==> src/rtl/sram_wem_port_ctrl_if.sv <==
// Request/response bus between a load-store master and sram_wem_port_ctrl.
// The master drives requests and response ready; the controller (slave) drives
// request ready and the response channel.
interface sram_wem_port_ctrl_if #(
    parameter int ADDR_WIDTH  = 11,
    parameter int DATA_WIDITH = 32
);
    localparam int MASK_W = DATA_WIDITH / 8;

    logic                   req_valid;
    logic                   req_ready;
    logic                   req_we;
    logic [MASK_W-1:0]      req_wem;
    logic [ADDR_WIDTH-1:0]  req_addr;
    logic [DATA_WIDITH-1:0] req_wdata;

    logic                   rsp_valid;
    logic                   rsp_ready;
    logic [DATA_WIDITH-1:0] rsp_rdata;

    modport master (
        output req_valid, req_we, req_wem, req_addr, req_wdata, rsp_ready,
        input  req_ready, rsp_valid, rsp_rdata
    );

    modport slave (
        input  req_valid, req_we, req_wem, req_addr, req_wdata, rsp_ready,
        output req_ready, rsp_valid, rsp_rdata
    );
endinterface

==> src/rtl/sram_wem_port_ctrl.sv <==
// sram_wem_port_ctrl: valid/ready byte-masked request front-end for one
// SingleRAM_WEM_FPGA instance. Requests become single-cycle RAM strobes in the
// accept cycle; read data is captured after 1 or 2 cycles (ram_pipen) and
// returned through a response FIFO whose free slots are pre-reserved by credits,
// so consumer back-pressure can never drop a response.
// Optional feature macro: SRAM_PORT_PERF_EN (adds saturating 16-bit counters of
// accepted reads, accepted writes and stalled request cycles).
module sram_wem_port_ctrl #(
    parameter int ADDR_WIDTH  = 11,
    parameter int DATA_WIDITH = 32,
    parameter int RSP_DEPTH   = 4
) (
    input  logic                     clk,
    input  logic                     rst_n,
    input  logic                     cfg_pipen_i,
    output logic                     idle_o,
    sram_wem_port_ctrl_if.slave      bus,
    output logic                     ram_en_o,
    output logic                     ram_we_o,
    output logic [DATA_WIDITH/8-1:0] ram_wem_o,
    output logic [ADDR_WIDTH-1:0]    ram_addr_o,
    output logic [DATA_WIDITH-1:0]   ram_din_o,
    input  logic [DATA_WIDITH-1:0]   ram_dout_i,
    output logic                     ram_pipen_o
`ifdef SRAM_PORT_PERF_EN
    ,
    output logic [15:0]              perf_rd_cnt_o,
    output logic [15:0]              perf_wr_cnt_o,
    output logic [15:0]              perf_stall_cnt_o
`endif
);
    localparam int PTR_W = $clog2(RSP_DEPTH);
    localparam int CNT_W = $clog2(RSP_DEPTH + 1);
    localparam logic [CNT_W-1:0] CREDIT_MAX = CNT_W'(RSP_DEPTH);

    // Control state
    logic                   rdy_en_q;
    logic [CNT_W-1:0]       credit_q;
    logic [CNT_W-1:0]       credit_d;
    logic                   rd_vld_p1_q;
    logic                   rd_vld_p2_q;
    logic                   ram_pipen_q;
    logic [PTR_W:0]         wr_ptr_q;
    logic [PTR_W:0]         rd_ptr_q;

    // Response storage (data only, never reset)
    logic [DATA_WIDITH-1:0] fifo_mem [RSP_DEPTH];

    // Combinational handshake terms
    logic tags_empty;
    logic pipen_update;
    logic req_ready;
    logic accept;
    logic acc_rd;
    logic push;
    logic pop;
    logic fifo_empty;
    logic fifo_full;

    // Handshake, latency-tag and FIFO status decode
    always_comb begin
        tags_empty   = !rd_vld_p1_q && !rd_vld_p2_q;
        // The RAM pipeline setting only switches with nothing in flight, so every
        // read completes with the latency it was issued under.
        pipen_update = (cfg_pipen_i != ram_pipen_q) && tags_empty;
        req_ready    = rdy_en_q && (credit_q != '0) && !pipen_update;
        accept       = bus.req_valid && req_ready;
        acc_rd       = accept && !bus.req_we;
        push         = ram_pipen_q ? rd_vld_p2_q : rd_vld_p1_q;
        fifo_empty   = (wr_ptr_q == rd_ptr_q);
        fifo_full    = (wr_ptr_q[PTR_W] != rd_ptr_q[PTR_W]) &&
                       (wr_ptr_q[PTR_W-1:0] == rd_ptr_q[PTR_W-1:0]);
        pop          = !fifo_empty && bus.rsp_ready;
    end

    // Credits: one consumed per accepted read, one returned per FIFO pop
    always_comb begin
        credit_d = credit_q;
        if (pop && !acc_rd) begin
            credit_d = credit_q + 1'b1;
        end else if (!pop && acc_rd) begin
            credit_d = credit_q - 1'b1;
        end
    end

    // Control registers: ready enable, credits, latency tags, pipen, FIFO pointers
    always_ff @(posedge clk or negedge rst_n) begin
        if (!rst_n) begin
            rdy_en_q    <= 1'b0;
            credit_q    <= CREDIT_MAX;
            rd_vld_p1_q <= 1'b0;
            rd_vld_p2_q <= 1'b0;
            ram_pipen_q <= 1'b0;
            wr_ptr_q    <= '0;
            rd_ptr_q    <= '0;
        end else begin
            rdy_en_q    <= 1'b1;
            credit_q    <= credit_d;
            // -- tag stage p0 -> p1: read accepted this cycle
            rd_vld_p1_q <= acc_rd;
            // -- tag stage p1 -> p2: only used with the extra RAM output register
            rd_vld_p2_q <= ram_pipen_q && rd_vld_p1_q;
            if (pipen_update) begin
                ram_pipen_q <= cfg_pipen_i;
            end
            if (push) begin
                wr_ptr_q <= wr_ptr_q + 1'b1;
            end
            if (pop) begin
                rd_ptr_q <= rd_ptr_q + 1'b1;
            end
        end
    end

    // Capture returning RAM data into the response FIFO
    always_ff @(posedge clk) begin
        if (push) begin
            fifo_mem[wr_ptr_q[PTR_W-1:0]] <= ram_dout_i;
        end
    end

    // Credits reserve a FIFO slot for every read before it is accepted
    assert property (@(posedge clk) disable iff (!rst_n) !(push && fifo_full));
    assert property (@(posedge clk) disable iff (!rst_n) credit_q <= CREDIT_MAX);

    assign bus.req_ready = req_ready;
    assign bus.rsp_valid = !fifo_empty;
    // Head entry is held until popped; zero when nothing is queued
    assign bus.rsp_rdata = fifo_empty ? '0 : fifo_mem[rd_ptr_q[PTR_W-1:0]];

    assign ram_en_o    = accept;
    assign ram_we_o    = accept && bus.req_we;
    assign ram_wem_o   = ram_we_o ? bus.req_wem : '0;
    assign ram_addr_o  = bus.req_addr;
    assign ram_din_o   = bus.req_wdata;
    assign ram_pipen_o = ram_pipen_q;

    assign idle_o = tags_empty && fifo_empty;

`ifdef SRAM_PORT_PERF_EN
    logic [15:0] perf_rd_q;
    logic [15:0] perf_wr_q;
    logic [15:0] perf_stall_q;

    function automatic logic [15:0] sat_inc(input logic [15:0] v, input logic en);
        return (en && (v != 16'hFFFF)) ? v + 16'd1 : v;
    endfunction

    // Saturating activity counters
    always_ff @(posedge clk or negedge rst_n) begin
        if (!rst_n) begin
            perf_rd_q    <= '0;
            perf_wr_q    <= '0;
            perf_stall_q <= '0;
        end else begin
            perf_rd_q    <= sat_inc(perf_rd_q, acc_rd);
            perf_wr_q    <= sat_inc(perf_wr_q, accept && bus.req_we);
            perf_stall_q <= sat_inc(perf_stall_q, bus.req_valid && !req_ready);
        end
    end

    assign perf_rd_cnt_o    = perf_rd_q;
    assign perf_wr_cnt_o    = perf_wr_q;
    assign perf_stall_cnt_o = perf_stall_q;
`endif
endmodule

==> src/flat_wrapper.sv <==
// flat-port wrapper written by rule: the top's interface ports become plain ports
module sram_wem_port_ctrl_flat 
#(
    parameter int ADDR_WIDTH  = 11,
    parameter int DATA_WIDITH = 32,
    parameter int RSP_DEPTH   = 4
)
  (clk, rst_n, cfg_pipen_i, idle_o, ram_en_o, ram_we_o, ram_wem_o, ram_addr_o, ram_din_o, ram_dout_i, ram_pipen_o, bus_req_valid, bus_req_we, bus_req_wem, bus_req_addr, bus_req_wdata, bus_rsp_ready, bus_req_ready, bus_rsp_valid, bus_rsp_rdata);
  sram_wem_port_ctrl_if #(.ADDR_WIDTH(ADDR_WIDTH), .DATA_WIDITH(DATA_WIDITH)) bus_i ();
  input  logic clk;
  input  logic rst_n;
  input  logic cfg_pipen_i;
  output logic idle_o;
  output logic ram_en_o;
  output logic ram_we_o;
  output logic [DATA_WIDITH/8-1:0] ram_wem_o;
  output logic [ADDR_WIDTH-1:0] ram_addr_o;
  output logic [DATA_WIDITH-1:0] ram_din_o;
  input  logic [DATA_WIDITH-1:0] ram_dout_i;
  output logic ram_pipen_o;
  input wire logic [$bits(bus_i.req_valid)-1:0] bus_req_valid;
  input wire logic [$bits(bus_i.req_we)-1:0] bus_req_we;
  input wire logic [$bits(bus_i.req_wem)-1:0] bus_req_wem;
  input wire logic [$bits(bus_i.req_addr)-1:0] bus_req_addr;
  input wire logic [$bits(bus_i.req_wdata)-1:0] bus_req_wdata;
  input wire logic [$bits(bus_i.rsp_ready)-1:0] bus_rsp_ready;
  output wire logic [$bits(bus_i.req_ready)-1:0] bus_req_ready;
  output wire logic [$bits(bus_i.rsp_valid)-1:0] bus_rsp_valid;
  output wire logic [$bits(bus_i.rsp_rdata)-1:0] bus_rsp_rdata;
  assign bus_i.req_valid = bus_req_valid;
  assign bus_i.req_we = bus_req_we;
  assign bus_i.req_wem = bus_req_wem;
  assign bus_i.req_addr = bus_req_addr;
  assign bus_i.req_wdata = bus_req_wdata;
  assign bus_i.rsp_ready = bus_rsp_ready;
  assign bus_req_ready = bus_i.req_ready;
  assign bus_rsp_valid = bus_i.rsp_valid;
  assign bus_rsp_rdata = bus_i.rsp_rdata;
  sram_wem_port_ctrl #(.ADDR_WIDTH(ADDR_WIDTH), .DATA_WIDITH(DATA_WIDITH), .RSP_DEPTH(RSP_DEPTH)) u_core (.clk(clk), .rst_n(rst_n), .cfg_pipen_i(cfg_pipen_i), .idle_o(idle_o), .bus(bus_i), .ram_en_o(ram_en_o), .ram_we_o(ram_we_o), .ram_wem_o(ram_wem_o), .ram_addr_o(ram_addr_o), .ram_din_o(ram_din_o), .ram_dout_i(ram_dout_i), .ram_pipen_o(ram_pipen_o));
endmodule
==> config.mk <==
export PLATFORM = asap7
export DESIGN_NAME = sram_wem_port_ctrl_flat
export DESIGN_NICKNAME = d
export VERILOG_FILES = /design/src/rtl/sram_wem_port_ctrl_if.sv /design/src/rtl/sram_wem_port_ctrl.sv /design/src/flat_wrapper.sv
export SDC_FILE = /design/constraint.sdc
export NUM_CORES = 1
export LEC_CHECK = 0
export BUFFER_PORTS_ARGS = -buffer_cell BUFx2_ASAP7_75t_R
export CORE_ASPECT_RATIO = 1.4
export CORE_UTILIZATION = 34
export CORNER = BC
export DETAILED_ROUTE_END_ITERATION = 7
export PLACE_DENSITY = 0.65
export SETUP_SLACK_MARGIN = 15.0
export SLEW_MARGIN = 10
export SYNTH_ARGS = -nofsm -noshare
export SYNTH_HDL_FRONTEND = slang
export SYNTH_SLANG_ARGS = --single-unit
==> constraint.sdc <==
# times in ps, capacitances in fF
create_clock -name clk -period 470 [get_ports clk]
set_input_delay 70.5 -clock clk [delete_from_list [all_inputs] [get_ports clk]]
set_output_delay 70.5 -clock clk [all_outputs]
set_load 10 [all_outputs]
==> results of run 1 <==
power by group:
part	total, mW	internal [mW]	leakage (nW)	switching (mW)
logic	1.68	0.748	36.1	0.932
clock network	0.567	0.369	6.25	0.198
registers	1.02	0.837	21.7	0.179
worst paths after layout:
check,from,cells past startpoint,endpoint
hold reg to reg,u_core.credit_q[2],1,u_core.credit_q[2]
setup reg to reg,u_core.ram_pipen_o,9,u_core.credit_q[2]
hold / removal,rst_n,1,u_core.rdy_en_q
max in group asynchronous,rst_n,1,u_core.credit_q[2]
setup / recovery,u_core.rd_ptr_q[0],4,bus_rsp_rdata[2]
min in group clk,ram_dout_i[28],2,u_core.fifo_mem[1][28]
layout make-up:
class | count | area [um2] | area share [%]
tie | 14 | 0.612 | 0.563
clock inverter | 7 | 0.642 | 0.589
multi-input combinational | 463 | 45.3 | 41.6
tap | 148 | 4.32 | 3.97
clock buffer | 25 | 5.89 | 5.41
timing repair buffer | 87 | 6.52 | 5.99
inverter | 76 | 3.32 | 3.05
sequential | 141 | 42.3 | 38.8
metrics by stage:
step	instances	power [mW]
global route	961	3.37
global placement	929	2.71
finish	961	3.26
floorplan	792	2.54
detailed placement	929	2.72
CTS	961	3.28
cell families (layout without fill, tap and decap cells):
family	after synthesis	after routing	share of synthesized area [%]
compound gates	235	235	23.9
fa+ha+maj	1	1	0.204
flops	141	141	42.2
other cells	1	14	0.0436
simple gates	216	216	19.3
buf+inv	174	195	12.7
xor+xnor	11	11	1.82
synthesized netlist by cell type (all sizes together):
cell and number:
AND3 7, XOR2 1, OA211 65, OR3 1, AO21 130, AND2 5
NAND3 2, OAI21 1, TIEHI 1, OA21 35, DFFHQN 128, AO31 2
BUF 98, AND4 2, FA 1, DFFASRHQN 13, NAND2 70, INV 76
AOI21 1, AOI211 1, XNOR2 10, NOR2 129
worst max-delay path, stage by stage (launching register included):
cell	delay, ps
DFFASRHQNx1_ASAP7_75t_R	80
INVx1_ASAP7_75t_R	86
OA211x2_ASAP7_75t_R	62
OA21x2_ASAP7_75t_R	18
BUFx2_ASAP7_75t_R	25
registers in the layout (all words and copies together) (netlist names):
name                flops
u_core.credit_q         3
u_core.fifo_mem       128
u_core.ram_pipen_o      1
u_core.rd_ptr_q         3
u_core.rd_vld_p1_q      1
u_core.rd_vld_p2_q      1
u_core.rdy_en_q         1
u_core.wr_ptr_q         3
cells in the final DEF, fill, tap and decap left out:
master,netlist,routed
NAND2x2_ASAP7_75t_R,2,2
BUFx2_ASAP7_75t_R,70,84
AOI21x1_ASAP7_75t_R,1,1
XNOR2x1_ASAP7_75t_R,4,4
NOR2x1_ASAP7_75t_R,129,129
BUFx3_ASAP7_75t_R,15,2
AO21x1_ASAP7_75t_R,94,94
BUFx10_ASAP7_75t_R,0,16
DFFASRHQNx1_ASAP7_75t_R,13,13
BUFx6f_ASAP7_75t_R,4,2
INVx6_ASAP7_75t_R,0,1
OR3x1_ASAP7_75t_R,1,1
AND2x2_ASAP7_75t_R,3,3
XOR2x2_ASAP7_75t_R,1,1
AND3x1_ASAP7_75t_R,7,5
INVx1_ASAP7_75t_R,76,76
BUFx4_ASAP7_75t_R,0,1
NAND3x1_ASAP7_75t_R,2,2
AO31x2_ASAP7_75t_R,2,2
AND3x2_ASAP7_75t_R,0,2
BUFx24_ASAP7_75t_R,0,4
BUFx12_ASAP7_75t_R,0,3
AO21x2_ASAP7_75t_R,36,36
AND4x1_ASAP7_75t_R,2,2
AOI211x1_ASAP7_75t_R,1,1
INVx5_ASAP7_75t_R,0,3
AND2x4_ASAP7_75t_R,2,2
DFFHQNx1_ASAP7_75t_R,128,128
TIEHIx1_ASAP7_75t_R,1,14
OA21x2_ASAP7_75t_R,35,35
OAI21x1_ASAP7_75t_R,1,1
INVx3_ASAP7_75t_R,0,3
OA211x2_ASAP7_75t_R,65,65
FAx1_ASAP7_75t_R,1,1
NAND2x1_ASAP7_75t_R,68,68
XNOR2x2_ASAP7_75t_R,6,6
layer usage:
| metal | routed length (um) | part of all wire (%) | up-vias |
|---|---|---|---|
| M7 | 0 | 0 | - |
| M6 | 1 | 0.057 | 0 |
| M2 | 691 | 40 | 3201 |
| M4 | 134 | 7.7 | 101 |
| M1 | - | - | 2511 |
| M3 | 822 | 47 | 255 |
| M5 | 93 | 5.3 | 12 |
==> run summary, run 1 <==
The flow ran to the end, and the final reports show no timing, DRC or antenna violations. The setup path with the least slack is of type reg2out. The number of design-rule violations left by the first detailed-router iteration came out at about 150.

The required time at the worst-slack endpoint came out at about 400 ps. The clock-pin transition on the worst setup and hold timing paths is roughly 12 ps. The routed length per instance is approximately 1.8 um. In the global route stage, M2 resource usage came out at 12.4%.

The number of antenna diodes in the final layout is 0. The CTS tree is done. The nature of the critical path endpoint is a primary output.

Setup repair after global routing left no endpoint under its margin. The fmax came out at around 2400 MHz. On the final layout, the worst clock skew is 3.97 ps. The final max-slew violation count came out at 0.

The H-tree level count came out at 4. The path class of the tightest hold or removal check is in2async. The via count of the first global-routing pass came out at about 5600.

Once placement finished, the instance area stood at between 100 and 150 um2. The slack of the worst reg-to-reg path is 182 ps. Entering global routing, the biggest net connects 131 pins. The total number of placement rows came out at 74. The share of the clock period used by the worst path after layout is between 80 and 90%. The hold violation count in the final report came out at 0. The count of unresolved DRC violations after routing is 0. The die covers between 300 and 400 um2.

The number of nets with antenna violations after routing came out at 0. The sum of negative setup slack came out at 0 ps. The most area-hungry cell type in the Yosys netlist is DFFHQNx1_ASAP7_75t_R. Across the run, the number of max-cap violations was 0. The largest fanout on the critical path is 33. The worst setup path is launched from a flop. After clock tree synthesis, the setup repair step added 0 buffers. The core region is 289 um2. The M4 usage in global routing is about 2.4%.

The number of failing setup endpoints in the final timing report is 0. The fraction of the core area covered by cells at the end of the flow is 37.6%. 170 I/O pins were placed. By area the synthesized netlist is led by DFFHQNx1_ASAP7_75t_R 37%, NOR2x1_ASAP7_75t_R 11%, AO21x1_ASAP7_75t_R 8.2%. The number of hold buffers added after cts came out at 0.

After synthesis, the mean cell area works out to around 0.13 um2. The wire length of the first global-routing pass came out at 2750 um. For the worst setup path, the data arrival time is around 340 ps. In the routed layout, each cell is associated on average with a via count of about 6.3. The number of gates resized after CTS was 0.

On the final layout, the worst hold slack is between 10 and 15 ps. The top-area cell type share of the netlist area came out at roughly 37%. For this block, the via count after detailed routing is between 6000 and 7000. The filler cell count in the final layout is around 1400. The area of all placed cells without fillers is between 100 and 150 um2.

The routability congestion estimate is between 0.5 and 0.6. The height of the chip is roughly 22 um. The total overflow left after global routing is 0. The layout overhead on the synthesized area came out at 8.58%. The count of cell types in the netlist came out at 29. Subtracting the final worst setup slack from the clock period gives a little over 400 ps. IR analysis of the VDD net gives a maximum drop of approximately 6.5 mV.

The worst setup slack before clock tree synthesis is 116 ps. The total global-route track usage is under 10%. After the last flow step, the layout net total stands at roughly 900. The floorplan step set the die width to approximately 17 um. The sequential element share of the synthesized area is between 40% and 50%. The starting utilization of the core area came out at roughly 35%.

The instance count of the mapped netlist came out at 779. The clock latency reported for the late side of the worst-skew pair came out at roughly 63 ps. The transition time of the tightest slew-check pin is 234 ps. For this run, the number of Yosys warnings is 1.

The worst path setup slack after routing is approximately 59 ps. In this run, synthesis produced a sequential element count of 141. The synthesized cell area came out at between 100 and 150 um2. The aggregate routed wire length is 1740 um. The analysis attributes to cell leakage a power of ~64 nW. The HPWL after detailed placement came out at approximately 1100 um. The M3 demand-to-capacity share in global routing is between 10% and 20%. Buffers inserted during clock tree synthesis total 17.

In this run the tightest slew margin relative to its limit is 26.9%. The routing layer with the top usage in global route is M2. The count of buffers inserted at the top-level ports came out at 83.

The tree is rooted in a BUFx4_ASAP7_75t_R. The first-pass iteration count of the detailed router is 4. The maximum count of clock buffers along a single path is 2. In this run the power density over the cells is about 30000 nW/um2. The ratio of cells with drive above 1 in the final layout came out at approximately 34%. The TritonCTS sink count is about 140.
No activity file was read; power rests on OpenSTA's default activity.
==> inputs of run 2 (changes only) <==
CORE_UTILIZATION = 50   (was 34)
PLACE_DENSITY = 0.84   (was 0.65)
==> run 2 against run 1 <==
Net effect: via count down 1.2%; routed wire length decreased by 9.5%; total power shrank 3.2%; critical path depth rose by 1; sequential share of layout area increased by 0.82 points; cell count down 2.8%; first-iteration DRC count fell by 11%; clock skew down 0.23 ps; highest routed layer unchanged.
==> run summary, run 2 (synthesis gave the netlist of run 1 again) <==
The run finished with clean final reports. The first-pass iteration count of the detailed router came out at 4. The tree is rooted in a BUFx4_ASAP7_75t_R. The flip-flop count of the largest register, all copies and words added came out at 128. The M2 layer wirelength in the final routing is around 590 um. The fmax came out at 2490 MHz. The sum of negative setup slack came out at 0 ps. Data on the critical path is required at its endpoint by around 400 ps.

Of the cells placed in the final design, the portion with a size suffix greater than 1 is between 30% and 40%. The leakage power figure is 62.3 nW. The count of unresolved DRC violations after routing came out at 0. The library cells used most frequently in the layout, excluding fill and tap cells, are 129 x NOR2x1_ASAP7_75t_R, 128 x DFFHQNx1_ASAP7_75t_R, 94 x AO21x1_ASAP7_75t_R, 84 x BUFx2_ASAP7_75t_R, 76 x INVx1_ASAP7_75t_R. The worst register-to-register path has a depth of 5.

From left edge to right edge, the die measures around 14 um. The total global-route track usage came out at 7.69%. Power spread over the standard cell area amounts to 29600 nW/um2.

The final max-slew violation count is 0. The hold violation count in the final report came out at 0. The design draws approximately 3.2 mW. The area growth from synthesis to layout is 6.34%. The height of the chip came out at 18.8 um.

Max-cap violations in this run came to 0. The count of buffers inserted at the top-level ports is slightly above 80. The sum of M3 wire segment lengths after detailed routing is a little under 800 um. The maximum number of pins on one net before global-route repair is roughly 130. In this run the critical register-to-register path is captured at u_core.fifo_mem[0][31]. The overflow left after global routing came out at 0. The number of design-rule violations left by the first detailed-router iteration is 130. The startpoint of the worst register-to-register path is u_core.ram_pipen_o.

The worst path setup slack after routing came out at between 60 and 70 ps. The maximum count of clock buffers along a single path came out at 2. The quantity of gates resized following cts is 0. The number of hold buffers added after cts came out at 0. The net total in the final layout is approximately 900. The final route contains 6005 vias. The core outline area is between 150 and 200 um2. The library cell used most frequently in the layout, excluding fill and tap cells, is NOR2x1_ASAP7_75t_R. The clock period minus worst slack came out at 402 ps. The routed length per instance came out at between 1.5 and 2 um. In this run, CTS created clock tree buffers numbering 17. The number of top-level pins is between 150 and 200.

Row generation in the floorplan step produced slightly above 60 rows. Once detail routing completed, the nets flagged for antenna violations numbered 0. The fraction of the core area covered by cells at the end of the flow is roughly 54%.

The class of the tightest hold or removal check is in2async. The number of failing setup endpoints in the final timing report came out at 0. The clock latency reported for the late side of the worst-skew pair came out at between 60 and 70 ps. Setup repair after global routing left no endpoint under its margin. The transition time of the tightest slew-check pin came out at around 280 ps. The slack of the worst reg-to-reg path is 176 ps. The H-tree level count came out at 4.

The clock-pin transition on the worst setup and hold timing paths is 11 ps. The endpoint arrival time on the critical path came out at 331 ps. The worst setup slack before clock tree synthesis is ~140 ps. The worst supply voltage drop on vdd is 7.49 mV.

TritonCTS built the clock tree. The largest fanout on the critical path is 35. The HPWL after detailed placement is approximately 1000 um.

The cell area after placement is 101 um2. The TritonCTS sink count is 141. The area of all placed cells without fillers is 107 um2. The full die area came out at about 260 um2. Between clock sinks in the finished design, the worst skew comes to roughly 3.7 ps. The buffer count from post-CTS setup fixing is 0. The critical path in this run is classified as reg2out.

The worst setup path is captured at a primary output. The via count of the first global-routing pass came out at ~5700. The launching element type of the critical path is a flop. The detail-routed via count per cell came out at roughly 6.4. The wire length of the first global-routing pass came out at roughly 2600 um.

For this configuration, the core starts out at a cell density of 51.0%. The worst max-slew margin expressed relative to the limit came out at about an eighth. The congestion estimate from routability-driven global placement came to 0.523.

After detailed routing, the M4 layer carries 131 um of wire. The aggregate routed wire length is roughly 1600 um. The antenna diode count came out at 0. The share of the clock period used by the worst path after layout came out at 85.5%.
[run 2: how the worst max path moves through the flow]
stage,cells past startpoint,start,slack (ps),to
2_1_floorplan,10,cfg_pipen_i,214,u_core.credit_q[2]
3_3_place_gp,5,u_core.rd_ptr_q[0],140,bus_rsp_rdata[6]
3_5_place_dp,5,u_core.rd_ptr_q[0],136,bus_rsp_rdata[22]
4_1_cts,5,u_core.rd_ptr_q[0],66,bus_rsp_rdata[22]
5_1_grt,5,u_core.rd_ptr_q[0],52,bus_rsp_rdata[22]
6_report,5,u_core.rd_ptr_q[0],68,bus_rsp_rdata[22]
[run 2: through the flow]
step / hold slack (ps) / std cells
global route: 8.83 / 934
floorplan: 40.0 / 792
detailed placement: 41.8 / 902
CTS: 8.20 / 934
global placement: 41.0 / 902
finish: 11.1 / 934
[run 2: where the power goes]
part / switching (mW) / leakage, nW / internal [mW] / total (mW)
combinational: 0.936 / 35.9 / 0.755 / 1.69
sequential: 0.172 / 21.7 / 0.837 / 1.01
clock: 0.183 / 4.71 / 0.275 / 0.458
[run 2: area by class of cell]
| class | count | area (um2) |
|---|---|---|
| clock inverter | 7 | 0.583 |
| timing repair buffer | 86 | 6.37 |
| tap | 122 | 3.56 |
| multi-input combinational | 463 | 45.3 |
| tie | 14 | 0.612 |
| inverter | 76 | 3.32 |
| sequential | 141 | 42.3 |
| clock buffer | 25 | 4.61 |
| fill | 996 | 90.0 |
[run 2: layer usage]
layer  up-vias  global-route usage, %  share of wire [%]
M4         101                   3.02                8.3
M6           0                  0.192              0.063
M1        2508                      -                  -
M5          14                   2.90                4.3
M7           -                      0                  0
M2        3127                   15.6                 37
M3         255                   15.9                 50
[run 2: critical path, stage by stage, from the launching register on]
cell	delay (ps)
DFFASRHQNx1_ASAP7_75t_R	46
BUFx3_ASAP7_75t_R	35
INVx1_ASAP7_75t_R	71
OA211x2_ASAP7_75t_R	60
OA21x2_ASAP7_75t_R	17
BUFx2_ASAP7_75t_R	25
==> inputs of run 3 (changes only) <==
REMOVE_ABC_BUFFERS = 1   (was unset)
==> run 3 against run 2 <==
Net effect: first-iteration DRC count shrank 44%; maximum frequency shrank 3.8%; clock power grew 26%; design area grew 1.4%; die area is the same; hold slack gained 0.69 ps; clock skew shrank 0.41 ps; flip-flop and latch count is the same; core utilization grew 0.73 points.
==> run summary, run 3 (synthesis gave the netlist of run 1 again) <==
The full die area is ~260 um2. The maximum count of clock buffers along a single path is 2. In this run the tightest slew margin relative to its limit is between 10% and 20%. The setup clock skew after layout came out at approximately 3.3 ps. The area of all placed cells without fillers came out at approximately 110 um2.

STA puts the critical path data required time at ~400 ps. The hold violation count in the final report is 0. The HPWL after detailed placement came out at 1150 um.

The count of buffers inserted at the top-level ports is 83. Of all nets on the critical path, the largest fanout is 33. The ratio of cells with drive above 1 in the final layout came out at 33.4%.

The worst setup slack before clock tree synthesis is roughly 110 ps. The H-tree was split into 4 levels. For this run, the post-layout net count is between 800 and 900. The total number of placement rows came out at 61. The endpoint arrival time on the critical path came out at between 300 and 400 ps.

The library cell used most frequently in the layout, excluding fill and tap cells, is NOR2x1_ASAP7_75t_R. The worst setup path is launched from a flop. The die span in x is between 10 and 15 um. The layout overhead on the synthesized area is 7.78%.

The number of placed instances, taps included came out at between 900 and 1000. The routability congestion estimate came out at about 0.53. The overflow left after global routing came out at 0. In the final layout, the multi-input gates occupy 45.3 um2. The via count of the first global-routing pass came out at 5815. The aggregate routed wire length is around 1800 um. The wire length of the first global-routing pass is ~2800 um.

The min-delay analysis places its worst path in the category in2async. Leaving out fill and tap cells, the most frequent cells in the layout are 129 x NOR2x1_ASAP7_75t_R, 128 x DFFHQNx1_ASAP7_75t_R, 94 x AO21x1_ASAP7_75t_R, 83 x BUFx2_ASAP7_75t_R, 76 x INVx1_ASAP7_75t_R. Buffers added to address setup during post-CTS repair amount to 0. The worst supply voltage drop on vdd is between 8 and 9 mV. Dividing total power by cell area gives a power density of ~30000 nW/um2. The tool flagged a number of max-cap violations equal to 0.

In this run the standard cell core region covers 197 um2. The tree is rooted in a BUFx4_ASAP7_75t_R. The non-filler instance count after layout is approximately 930. The antenna diode count came out at 0. The sequential cells in the finished layout cover a total of between 40 and 50 um2.

The tree built by TritonCTS fans out to ~140 sinks. The flow ran to the end, and the final reports show no timing, DRC or antenna violations. Before antenna repair, the detailed router went through 4 iterations.

STA classifies the critical path endpoint as a primary output. The total power of the final layout came out at around 3.3 mW. The maximum number of pins on one net before global-route repair is 131.

Dividing the detail-routed via count by the number of cells gives between 6 and 7. The number of nets with antenna violations after routing is 0. At the pin with the least slew margin, the transition time is 277 ps. TritonCTS built the clock tree. The cell area after placement is 101 um2. For flop-to-flop paths, the worst setup slack is between 150 and 200 ps. The routed length per instance came out at between 1.5 and 2 um. The critical path is of the reg2out type. The number of failing setup endpoints in the final timing report came out at 0.

In this run, CTS created clock tree buffers numbering 17. For this design the static power due to leakage is around 64 nW. The worst path setup slack after routing is 52.4 ps. The total via count after detailed routing is 6153.

The number of top-level pins is 170. The clock latency reported for the late side of the worst-skew pair came out at about 62 ps. The number of hold buffers added after cts came out at 0. Based on the critical path, the design can be clocked at up to 2390 MHz. The final max-slew violation count is 0. The flip-flop count of the largest register, all copies and words added is roughly 130. After clock tree synthesis, the clock-pin slew on the worst setup and hold paths is 11 ps. The count of unresolved DRC violations after routing came out at 0. The clock period minus worst slack is between 400 and 500 ps. Setup repair after global routing left no endpoint under its margin. The total global-route track usage came out at 8.58%. Counting the fill cells in the layout gives approximately 1000.

The height of the chip came out at ~19 um. The starting utilization of the core area came out at between 50% and 60%. The quantity of gates resized following cts is 0.

The number of design-rule violations left by the first detailed-router iteration came out at between 70 and 80. The share of the clock period used by the worst path after layout came out at around nine tenths.
[run 3: per-layer routing]
layer | wire length, um | GRT usage, % | up-vias | part of all wire [%]
M3 | 817 | 16.0 | 267 | 45
M4 | 173 | 4.04 | 110 | 9.6
M1 | - | - | 2504 | -
M7 | 0 | 0 | - | 0
M6 | 88 | 3.78 | 4 | 4.9
M2 | 644 | 17.1 | 3210 | 36
M5 | 86 | 2.98 | 58 | 4.8
[run 3: final cells by class]
| cell class | count | share of cell area, % |
|---|---|---|
| sequential | 141 | 39.1 |
| clock buffer | 29 | 6.02 |
| clock inverter | 3 | 0.202 |
| timing repair buffer | 85 | 5.82 |
| tie | 14 | 0.567 |
| inverter | 76 | 3.08 |
| tap | 122 | 3.29 |
| multi-input combinational | 463 | 41.9 |
[run 3: metrics by stage]
stage,util (%),hold slack (ps),TNS [ps]
after floorplan,-,40.0,-4721
after global placement,51.5,41.1,0
after detailed placement,51.5,41.6,0
after CTS,55.0,10.5,0
after global routing,55.0,8.97,0
final,55.0,11.8,0
[run 3: path summary, 6_finish.rpt]
path	endpoint	start	cells past startpoint
setup reg to reg	u_core.fifo_mem[0][5]	u_core.ram_pipen_o	5
hold reg to reg	u_core.rd_vld_p2_q	u_core.rd_vld_p1_q	1
min in group clk	u_core.fifo_mem[1][10]	ram_dout_i[10]	2
max in group asynchronous	u_core.credit_q[2]	rst_n	1
hold / removal	u_core.credit_q[1]	rst_n	1
setup / recovery	bus_rsp_rdata[10]	u_core.rd_ptr_q[0]	4
[run 3: critical path: stages (launching register included)]
cell	delay, ps
DFFASRHQNx1_ASAP7_75t_R	83
INVx1_ASAP7_75t_R	88
OA211x2_ASAP7_75t_R	63
OA21x2_ASAP7_75t_R	18
BUFx2_ASAP7_75t_R	25
[run 3: power breakdown]
part / internal, mW / switching, mW / total [mW]
clock network: 0.394 / 0.184 / 0.577
registers: 0.837 / 0.181 / 1.02
logic: 0.756 / 0.933 / 1.69
